<file path="src/rtl/rca4_pkg.sv">
// rca4_pkg: shared width, latency and word types for the 4-bit ripple-carry
// adder slice of the carry-select datapath.
package rca4_pkg;

  localparam int RCA4_W       = 4;
  localparam int RCA4_LATENCY = 1;

  typedef logic [RCA4_W-1:0] rca4_word_t;
  typedef logic [RCA4_W:0]   rca4_res_t;

endpackage : rca4_pkg

</file>
<file path="src/rtl/rca4_full_adder.sv">
// full_adder: single-bit combinational full-adder cell, one link of the
// ripple carry chain inside rca4.
module full_adder (
  input  logic a,
  input  logic b,
  input  logic cin,
  output logic sum,
  output logic cout
);

  logic prop_s;

  assign prop_s = a ^ b;
  assign sum    = prop_s ^ cin;
  assign cout   = (a & b) | (cin & prop_s);

endmodule : full_adder

</file>
<file path="src/rtl/rca4.sv">
// rca4: 4-bit ripple-carry adder with registered {cout, sum}.
// Optional feature: define RCA4_OVF_EN to add the registered signed-overflow
// output ovf (carry into the MSB xor carry out of the MSB).
module rca4
  import rca4_pkg::*;
(
  input  logic              clk,
  input  logic              rst,
  input  logic [RCA4_W-1:0] a,
  input  logic [RCA4_W-1:0] b,
  input  logic              cin,
  output logic [RCA4_W-1:0] sum,
  output logic              cout
`ifdef RCA4_OVF_EN
  ,
  output logic              ovf
`endif
);

  // carry_s[i] is the carry into bit i; carry_s[RCA4_W] is the carry-out.
  logic [RCA4_W:0]   carry_s;
  rca4_word_t        sum_s;
  rca4_word_t        sum_r;
  logic              cout_r;

  assign carry_s[0] = cin;

  // True ripple chain: each cell waits on the previous cell's carry.
  for (genvar i = 0; i < RCA4_W; i++) begin : g_fa
    full_adder u_fa (
      .a    (a[i]),
      .b    (b[i]),
      .cin  (carry_s[i]),
      .sum  (sum_s[i]),
      .cout (carry_s[i+1])
    );
  end

  // Output register: reset wins, otherwise load the new result every edge.
  always_ff @(posedge clk) begin
    if (rst) begin
      sum_r  <= {RCA4_W{1'b0}};
      cout_r <= 1'b0;
    end else begin
      sum_r  <= sum_s;
      cout_r <= carry_s[RCA4_W];
    end
  end

  assign sum  = sum_r;
  assign cout = cout_r;

`ifdef RCA4_OVF_EN
  logic ovf_s;
  logic ovf_r;

  // Two's-complement overflow: carries into and out of the sign bit differ.
  assign ovf_s = carry_s[RCA4_W] ^ carry_s[RCA4_W-1];

  // Overflow register, aligned with sum/cout.
  always_ff @(posedge clk) begin
    if (rst) begin
      ovf_r <= 1'b0;
    end else begin
      ovf_r <= ovf_s;
    end
  end

  assign ovf = ovf_r;
`endif

endmodule : rca4

</file>
<file path="config.mk">
export PLATFORM = ihp-sg13g2
export DESIGN_NAME = rca4
export DESIGN_NICKNAME = d
export VERILOG_FILES = /design/src/rtl/rca4_pkg.sv /design/src/rtl/rca4_full_adder.sv /design/src/rtl/rca4.sv
export SDC_FILE = /design/constraint.sdc
export NUM_CORES = 1
export LEC_CHECK = 0
export ABC_AREA = 1
export ABC_CLOCK_PERIOD_IN_PS = 800
export BUFFER_PORTS_ARGS = -buffer_cell sg13g2_buf_4
export CAP_MARGIN = 15
export CORE_AREA = 24 24 87 90
export CTS_BUF_LIST = sg13g2_buf_8 sg13g2_buf_16
export CTS_CLUSTER_SIZE = 4
export DETAILED_ROUTE_END_ITERATION = 8
export DIE_AREA = 0 0 111 114
export PLACE_DENSITY = 0.42
export SYNTH_ARGS = -nofsm -noshare
export SYNTH_HDL_FRONTEND = slang
export SYNTH_SLANG_ARGS = --single-unit
</file>
<file path="constraint.sdc">
create_clock -name clk -period 0.8 [get_ports clk]
set_input_delay 0.2 -clock clk [delete_from_list [all_inputs] [get_ports clk]]
set_output_delay 0.2 -clock clk [all_outputs]
set_load 0.005 [all_outputs]
</file>
Yosys cells after proc, flatten, opt, wreduce, memory -nomap -nowiden
Index checks and enable logic that the tools add are counted.
{ "word_totals": {"reg_bits": 5, "latchBits": 0, "ram_bits": 0, "mem_bits_ro": 0, "out_inout_bits": 5, "wordCells": 22, "n_memories": 0} }
{ "classes": {"addsub": 0, "mul": 0, "n_div": 0, "order_cmp": 0, "eq_ne": 0, "shift": 0, "n_mux": 0, "bitwise_logic": 20, "reduce_logical": 0} }
{ "op_table": {"columns": ["cell", "n"], "rows": [
  ["$and A1 B1 Y1", 8],
  ["$xor A1 B1 Y1", 8],
  ["$or A1 B1 Y1", 4]
]} }

Longest topological paths before layout
Gate-level depths: netlist (run 1).
{ "logic_depth": {"ltp_word": 9, "ltp_mapped": 9, "mapped_depth_nobuf": 9} }

Cells and area by module
Synthesis (run 1) repeated with hierarchy kept, for this count alone.
{ "unflattened": {"hier_cells": 60, "hier_area_um2": 698.5} }
{ "modules_own_cells": {"columns": ["module", "instances", "cells_per_inst", "area_per_inst_um2"], "rows": [
  ["full_adder", 4, 11, 88.9],
  ["rca4", 1, 16, 342.9]
]} }

Least setup slack after synthesis (run 1)
OpenSTA, ideal clock, no wires.
{ "synth_timing": {"path_kind": "input port to flip-flop", "startpoint": "in cin", "endpoint": "reg sum_r[3] (netlist: sum[3])", "setup_ps": 119, "t_arrival_ps": 656, "required_time_ps": 681, "slack_ps": 25, "cell_stages": 9, "n_path_buf": 0, "path_cell_list": "inv_4 -> o21ai_1 -> nand2_2 -> nand2_2 -> nand2_2 -> nand2_2 -> nand2_2 -> nand2_2 -> nor2_2"} }
{ "synth_between": {"elab_chain_cells": 7} }
{ "synth_rtl": {"columns": ["item", "line_no", "text"], "rows": [
  ["start, declared", "rca4.sv:11", "input logic cin,"],
  ["$and A1 B1 Y1", "rca4_full_adder.sv:15", "assign cout = (a & b) | (cin & prop_s);"],
  ["$or A1 B1 Y1", "rca4_full_adder.sv:15", null],
  ["$and A1 B1 Y1", "rca4_full_adder.sv:15", null],
  ["$or A1 B1 Y1", "rca4_full_adder.sv:15", null],
  ["$and A1 B1 Y1", "rca4_full_adder.sv:15", null],
  ["$or A1 B1 Y1", "rca4_full_adder.sv:15", null],
  ["$xor A1 B1 Y1", "rca4_full_adder.sv:14", "assign sum = prop_s ^ cin;"],
  ["end signal, assigned", "rca4.sv:42", "sum_r <= {RCA4_W{1'b0}};"],
  ["end signal, assigned", "rca4.sv:45", "sum_r <= sum_s;"],
  ["end, declared", "rca4.sv:23", "rca4_word_t sum_r;"]
]} }
No other way between the ends.
A chain may end at the register's enable or synchronous reset.

Worst setup path after layout (run 1)
{ "layout_timing": {"startpoint": "in b[0]", "endpoint": "reg sum_r[3] (netlist: sum[3])"} }
{ "layout_between": {"elab_chain_cells": 8, "elab_cells_between_ends": 9, "classes_between": "bitwise (9)"} }
{ "layout_rtl": {"columns": ["item", "line_no", "text"], "rows": [
  ["start, declared", "rca4.sv:10", "input logic [RCA4_W-1:0] b,"],
  ["$xor A1 B1 Y1", "rca4_full_adder.sv:13", "assign prop_s = a ^ b;"],
  ["$and A1 B1 Y1", "rca4_full_adder.sv:15", null],
  ["$or A1 B1 Y1 (*)", "rca4_full_adder.sv:15", null],
  ["$and A1 B1 Y1 (*)", "rca4_full_adder.sv:15", null],
  ["$or A1 B1 Y1 (*)", "rca4_full_adder.sv:15", null],
  ["$and A1 B1 Y1 (*)", "rca4_full_adder.sv:15", null],
  ["$or A1 B1 Y1 (*)", "rca4_full_adder.sv:15", null],
  ["$xor A1 B1 Y1 (*)", "rca4_full_adder.sv:14", null]
]} }
Every way passes the cells marked *; elsewhere a longest branch is shown, timed or not.

==> metrics, run 1 <==
status finished clean; TritonRoute pass-1 iters 2; Critical Path AT approximately 750 ps; CTS Hold Buffers Added 0; drt drc 0; post-synthesis register bit count 5; RSZ-0062 raised after global routing yes; pin count of the biggest net entering global routing 5; CTS tree done; Initial DRC Count 13; highest fanout seen on the critical path 2; post-layout util around a quarter; Final Non-Filler Cells 66; Yosys top cell by area dfrbpq_1; share of cells above drive strength 1 about 42%; worst endpoint required time about 800 ps; area of the multi-input gates between 200 and 300 sq um; Largest stage delay, worst path 90 ps; worst path bufs/invs 1; Metal2 usage ~3.4%; YS warnings 1; Tot GR Track Use around 1.4%; vias in the first global route 304; antenna fix cells 0; I/O Pins 16; Syn-to-layout area delta 85.1%; fill count 271; startpoint types primary input; endpoints failing hold 0; sequential area share after synthesis a little under half; global placement routability congestion ~0.49; # rows 16; Post-DP Area between 800 and 900 sq um; vias approximately 270; Synth area leaders dfrbpq_1 (47%), nand2_2 (13%), xor2_1 (8.3%); Max clock buf depth 2; CTS buffer count 3; Post-Layout Inst Area ~970 sq um; placed insts a little over 60; antenna violations before repair 0; fmax approximately 1.3 GHz; setup_tns 0 ps; Clock Pin Slew Worst Setup and Hold Paths approximately 20 ps; CTS root buf buf_8; Congestion Overflow GR 0; post-CTS sizing 0; count leader, synth nand2_2; maxcap violations 0; post-synthesis cell type count 14; main flop type after synthesis dfrbpq_1; DR vias/cell around 4.1; PortBufs 15; Post-synth top cells nand2_2 (6), dfrbpq_1 (5), nand2_1 (4), o21ai_1 (4), xor2_1 (3); Final setup viols 0; first-pass GRT wire length about 1700 um; critical path class primary input to flop; core footprint between 0.003 and 0.004 sq mm; Final ANT Viol Nets 0; Worst-Margin Slew between 100 and 150 ps; Nets just under 80; CP Cell Sequence buf_16 > nor2_2 > o21ai_1 > nand2_2 > nand2_2 > nand2_2 > nand2_2 > nand2_2 > nand2_2 > nor2_2; die height 114 um; H-tree depth 1; crit path time final around 750 ps; worst hold path type primary input to flop; Tap Cells 0; Crit path max-delay family simple AND/OR/NAND/NOR gates; Final period util about 94%; Avg Inst Size Synth 15.8 sq um; leak pwr 184 nW; wire per inst 17.2 um; CP most frequent cell nand2_2; Sequential cell area about 240 sq um; # Post-CTS Setup Buffers 0; max-fanout violation count 0; grt Metal3 use 2.36%; Netlist Area Pre-Place 523 sq um; TritonCTS Sinks 5; final-report max-slew violation count 0; Metal4 usage in global routing 0%; final wirelength approximately 1100 um; pwr dens between 900 and 1000 mW/mm^2; CP Capture Type flop; global routing's busiest layer Metal2; Die ar. ~0.013 sq mm; Final Total Pwr between 0.8 and 0.9 mW; area share of the largest cell type after synthesis a little under half; slowest cell on the critical path o21ai_1; HPWL after DPL around 1000 um; Mapped Cells 33; Slew HR a little over nine tenths; Starting Density 13.7%; Worst VDD drop ~2.8 mV; DIE WIDTH roughly 110 um
==> cell type report <==
class                           count  share of cell area (%)
Clock buffer                        3                    7.32
Multi-Input combinational cell     25                    26.3
Inverter                            2                    1.69
Sequential cell                     5                    25.3
Tie cell                            5                    3.75
Clock inverter                      1                   0.563
Timing Repair Buffer               25                    35.1
==> flip-flops by register name, indices dropped and copies added (netlist names) <==
signal / flops
cout: 1
sum: 4
==> metrics by stage <==
stage	setup slack, ps	hold WS, ps
after floorplan	25.1	250
after global placement	-84.1	329
after detailed placement	-92.5	328
after CTS	35.7	202
after global routing	-30.6	205
final	51.4	205
==> placed cells by master, fill, tap and decap left out <==
master    instances
buf_4            12
buf_1            10
nand2_2           6
buf_8             5
dfrbpq_1          5
tiehi             5
nand2_1           4
o21ai_1           4
xor2_1            3
nor2_2            2
inv_1             2
nor2b_1           2
inv_4             1
nand2b_1          1
a21oi_1           1
nor2_1            1
a21oi_2           1
buf_16            1
==> report_power, final <==
part	total [mW]	internal, mW	switching [mW]
sequential	0.370	0.366	0.00424
combinational	0.145	0.0916	0.0529
clock	0.361	0.278	0.0828
==> worst paths after layout <==
kind / startpoint / end / slack (ps) / cells after the start
max: b[0] / sum[3] / 50 / 10
min: rst / cout / 210 / 2
==> routing by layer <==
layer / part of all wire, % / wire length [um]
Metal2: 54 / 611
Metal3: 46 / 523
Metal4: 0 / 0
Metal5: 0 / 0
==> cells by family (layout without fill, tap and decap cells) <==
family	after synthesis	in the layout	synth area share [%]
flops	5	5	46.9
compound gates	6	6	11.5
simple gates	16	16	28.8
buf+inv	2	31	3.13
xor+xnor	3	3	8.33
other cells	1	5	1.39
Note: power is estimated with default switching activity, not from simulation.
==> run 2: changes to the inputs <==
--- a/config.mk
+++ b/config.mk
@@ -9,11 +9,11 @@
 export ABC_CLOCK_PERIOD_IN_PS = 800
 export BUFFER_PORTS_ARGS = -buffer_cell sg13g2_buf_4
 export CAP_MARGIN = 15
-export CORE_AREA = 24 24 87 90
+export CORE_AREA = 18 18 81 84
 export CTS_BUF_LIST = sg13g2_buf_8 sg13g2_buf_16
 export CTS_CLUSTER_SIZE = 4
 export DETAILED_ROUTE_END_ITERATION = 8
-export DIE_AREA = 0 0 111 114
+export DIE_AREA = 0 0 99 102
 export PLACE_DENSITY = 0.42
 export SYNTH_ARGS = -nofsm -noshare
 export SYNTH_HDL_FRONTEND = slang
==> run 2 against run 1 <==
Compared with the run above:
- fmax shrank 1.1%
- combinational power shrank 5%
- hold slack gained 1.7 ps
- via count shrank 6.6%
- wire length shrank 7.3%
- sequential power is essentially flat
- critical path type unchanged
- largest cell class unchanged
==> metrics, run 2 (same netlist as run 1, synthesis figures left out) <==
antenna violations before repair 0; TritonRoute pass-1 iters 2; pin count of the biggest net entering global routing 5; DIE WIDTH a little under 100 um; Largest stage delay, worst path roughly 130 ps; TritonCTS Sinks 5; placed insts 61; commonest non-fill, non-tap cells in the layout buf_4 (13), buf_1 (10), nand2_2 (6); Final Non-Filler Cells 66; vias ~260; Metal2 Routed Length 615 um; # rows 17; Worst VDD drop between 4 and 5 mV; final-report max-slew violation count 0; startpoint types primary input; Metal3 wire len 437 um; Congestion Overflow GR 0; final wirelength 1050 um; Syn-to-layout area delta 79.2%; drt drc 0; I/O Pins 16; CTS buffer count 3; Clock Pin Slew Worst Setup and Hold Paths ~20 ps; leak pwr 198 nW; vias in the first global route about 280; Nets between 70 and 80; Hold Crit Depth 2; Final period util 94.6%; critical path class primary input to flop; commonest non-fill, non-tap cell in the layout buf_4; Metal4 wire length 0 um; WHS Endpoint cout; wire per inst 15.9 um; Starting Density between 10% and 20%; endpoints failing hold 0; H-tree depth 1; antenna fix cells 0; status finished clean; CP Capture Type flop; CTS root buf buf_8; Die ar. ~0.010 sq mm; pwr dens 929 mW/mm^2; worst hold path type primary input to flop; CTS tree done; DP Worst Slack -93.8 ps; Max clock buf depth 2; max FFs per register 4; fmax 1.32 GHz; RSZ-0062 raised after global routing no; CP most frequent cell nand2_2; highest fanout seen on the critical path 2; core footprint around 0.004 sq mm; Tot GR Track Use under 10%; Initial DRC Count 8; Tap Cells 0; DR vias/cell a little under 4; crit path time final 757 ps; PortBufs 15; first-pass GRT wire length roughly 1700 um; die height roughly 100 um; maxcap violations 0; Final setup viols 0; hold wc startpoint rst; Slew HR roughly 95%; share of cells above drive strength 1 a little over two fifths; Critical Path AT approximately 760 ps; setup ws final ~43 ps; Final ANT Viol Nets 0; Worst-Margin Slew ~120 ps; slowest cell on the critical path o21ai_1; worst endpoint required time approximately 800 ps; max-fanout violation count 0; global placement routability congestion roughly 0.47; CP Cell Sequence buf_8 > nor2_2 > o21ai_1 > nand2_2 > nand2_2 > nand2_2 > nand2_2 > nand2_2 > a21oi_2
-- run 2: layout make-up --
type | instances | area [sq um]
Clock inverter | 1 | 5.44
Clock buffer | 3 | 70.8
Fill cell | 292 | 3070
Tie cell | 5 | 36.3
Multi-Input combinational cell | 25 | 254
Timing Repair Buffer | 25 | 308
Inverter | 2 | 16.3
Sequential cell | 5 | 245
-- run 2: critical path: cells and delay by family --
family	cells	cell delay [ps]
compound gates	2	200
buf+inv	1	50
simple gates	6	300
-- run 2: routing by layer --
layer | track usage (%) | vias up | share of wire, %
Metal5 | 0 | - | 0
Metal4 | 0 | 0 | 0
Metal3 | 2.38 | 0 | 42
Metal2 | 4.61 | 82 | 58
Metal1 | - | 173 | -
-- run 2: where the power goes --
part           total [mW]  internal [mW]  switching, mW
Clock               0.362          0.278         0.0835
Combinational       0.138         0.0846         0.0535
Sequential          0.370          0.366        0.00396
-- run 2: timing repair --
item / 4_1_cts / 5_1_grt
endpoints found under the setup margin: 0 / 1
gates resized for setup: 0 / 2
setup buffers: 0 / 1
hold buffers: 0 / 0
-- run 2: worst max-delay path by stage --
stage	slack [ps]	endpoint	start
after global routing	4	cout	b[0]
after CTS	30	cout	a[0]
after global placement	-80	cout	a[0]
after floorplan	30	sum[3]	cin
after detailed placement	-90	cout	a[0]
final	40	cout	b[0]
-- run 2: stage by stage --
| stage | TNS, ps | total power [mW] | cell area [sq um] | hold WS, ps | utilization, % |
|---|---|---|---|---|---|
| 3_5_place_dp | -240 | 0.506 | 835 | 332 | 20.8 |
| 3_3_place_gp | -214 | 0.504 | 835 | 333 | 20.8 |
| 4_1_cts | 0 | 0.875 | 911 | 206 | 22.7 |
| 6_report | 0 | 0.870 | 936 | 207 | 23.3 |
| 2_1_floorplan | 0 | 0.425 | 552 | 250 | - |
| 5_1_grt | 0 | 0.910 | 936 | 209 | 23.3 |
==> run 3: changes to the inputs <==
--- a/config.mk
+++ b/config.mk
@@ -5,7 +5,6 @@
 export SDC_FILE = /design/constraint.sdc
 export NUM_CORES = 1
 export LEC_CHECK = 0
-export ABC_AREA = 1
 export ABC_CLOCK_PERIOD_IN_PS = 800
 export BUFFER_PORTS_ARGS = -buffer_cell sg13g2_buf_4
 export CAP_MARGIN = 15
@@ -14,7 +13,7 @@
 export CTS_CLUSTER_SIZE = 4
 export DETAILED_ROUTE_END_ITERATION = 8
 export DIE_AREA = 0 0 99 102
-export PLACE_DENSITY = 0.42
+export PLACE_DENSITY = 0.46
 export SYNTH_ARGS = -nofsm -noshare
 export SYNTH_HDL_FRONTEND = slang
 export SYNTH_SLANG_ARGS = --single-unit
==> run 3 against run 2 <==
Compared with the run above:
- synthesized cell count up 45%
- clock power about the same
- die area unchanged
- critical path depth down 3
- critical path type unchanged
==> metrics, run 3 <==
share of cells above drive strength 1 between 30% and 40%; Initial DRC Count 18; wire per inst between 15 and 20 um; endpoints failing hold 0; maxcap violations 0; sequential area share after synthesis between 30% and 40%; Tot GR Track Use under 10%; status finished clean; CP Cell Sequence buf_4 > buf_2 > xnor2_1 > nor4_1 > o21ai_1 > nand3_1; YS warnings 1; DP Worst Slack -124 ps; commonest non-fill, non-tap cell in the layout buf_4; CTS buffer count 3; Critical Path AT between 700 and 800 ps; core footprint about 0.004 sq mm; critical path class primary input to flop; leak pwr roughly 180 nW; drt drc 0; count leader, synth nor2_1; vias in the first global route slightly below 400; global routing's busiest layer Metal2; Metal2 usage about 6.5%; crit path time final 783 ps; Synth area leaders dfrbpq_1 (36%), nor2_1 (12%), xnor2_1 (8.6%); Yosys top cell by area dfrbpq_1; Metal4 wire length 0 um; pin count of the biggest net entering global routing 9; HPWL after DPL roughly 1200 um; CP Capture Type flop; PortBufs 15; Die ar. 0.0101 sq mm; Mapped Cells 48; grt Metal3 use under 10%; CTS tree done; Metal4 usage in global routing 0%; slowest cell on the critical path xnor2_1; fmax approximately 1.3 GHz; die height around 100 um; I/O Pins 16; area share of the largest cell type after synthesis around 36%; setup ws final roughly 17 ps; TritonCTS Sinks 5; Worst-Margin Slew between 150 and 200 ps; worst path bufs/invs 2; post-synthesis cell type count 18; Tap Cells 0; max-fanout violation count 0; post-synthesis register bit count 5; H-tree depth 1; commonest non-fill, non-tap cells in the layout buf_4 (14), buf_1 (13), nor2_1 (9); Worst VDD drop ~0.9 mV; Netlist Area Pre-Place around 680 sq um; DIE WIDTH around 100 um; DR vias/cell 4.56; Post-DP Area 0.00103 sq mm; Congestion Overflow GR 0; antenna fix cells 0; Final period util roughly 98%; Slew HR 92.6%; TritonRoute pass-1 iters 3; Largest stage delay, worst path ~150 ps; final wirelength about 1500 um; max FFs per register 4; Syn-to-layout area delta 67.8%; Metal3 wire len roughly 500 um; pwr dens 807 mW/mm^2; # rows 17; antenna violations before repair 0; startpoint types primary input; CTS Hold Buffers Added 0; RSZ-0062 raised after global routing yes; worst hold path type primary input to flop; Final setup viols 0; Post-synth top cells nor2_1 (11), nor3_1 (6), dfrbpq_1 (5); Nets 97; Clock Pin Slew Worst Setup and Hold Paths around 20 ps; Final ANT Viol Nets 0; Post-Layout Inst Area ~0.0011 sq mm; main flop type after synthesis dfrbpq_1; Metal2 Routed Length 990 um; final-report max-slew violation count 0; Avg Inst Size Synth 14.1 sq um; vias between 300 and 400; worst endpoint required time around 790 ps; global placement routability congestion ~0.44; highest fanout seen on the critical path 3; Final Total Pwr approximately 0.92 mW; Max clock buf depth 2; Crit path max-delay family simple AND/OR/NAND/NOR gates; Starting Density ~17%; CTS root buf buf_8; first-pass GRT wire length approximately 2300 um
## run 3: cell count changes in the layout (fill, tap and decap cells not counted), sizes merged, moves of 3 or more
cell,before,now
a221oi,0,3
buf,28,33
o21ai,4,1
nor2,3,11
nor3,0,6
xnor2,0,4
nand2,10,3
## run 3: report_power, final
part / switching (mW) / internal [mW]
Sequential: 0.00481 / 0.373
Combinational: 0.0745 / 0.101
Clock: 0.0843 / 0.278
## run 3: cells by family (layout without fill, tap and decap cells)
group           count (synthesis)  after routing  share of synthesized area (%)
compound gates                  6              6                           11.3
xor+xnor                        6              6                           12.9
buf+inv                         1             34                           1.34
flops                           5              5                           36.2
other cells                     1              5                           1.07
simple gates                   29             29                           37.3
## run 3: worst paths after layout
check / end / startpoint / slack [ps] / cells past startpoint
min: sum[0] / rst / 340 / 3
max: sum[3] / a[3] / 20 / 6
## run 3: per-layer routing
layer / vias up / share of wire [%]
Metal1: 244 / -
Metal2: 144 / 66
Metal3: 0 / 34
Metal4: 0 / 0
Metal5: - / 0
## run 3: per-stage QoR
| stage | hold WS [ps] | cells | TNS, ps | util, % |
|---|---|---|---|---|
| after CTS | 332 | 85 | 0 | 27.5 |
| after global routing | 368 | 85 | -43.1 | 28.3 |
| final | 344 | 85 | 0 | 28.3 |
| after floorplan | 322 | 52 | 0 | - |
| after global placement | 423 | 81 | -240 | 25.6 |
| after detailed placement | 422 | 81 | -266 | 25.6 |
## run 3: timing repair
action | CTS | global route
gates resized for setup | 0 | 6
setup buffers | 0 | 0
setup endpoints to repair | 0 | 3
hold endpoints to repair | 0 | 0
## run 3: area by class of cell
class	instances	area (sq um)
fill	291	2870
clock buffer	3	70.8
tie	5	36.3
timing repair buffer	30	339
clock inverter	1	5.44
multi-input combinational	41	439
sequential	5	245
## run 3: tightest hold or removal path: stages
cell and delay [ps]:
buf_4 90, buf_1 100, nor2_1 40
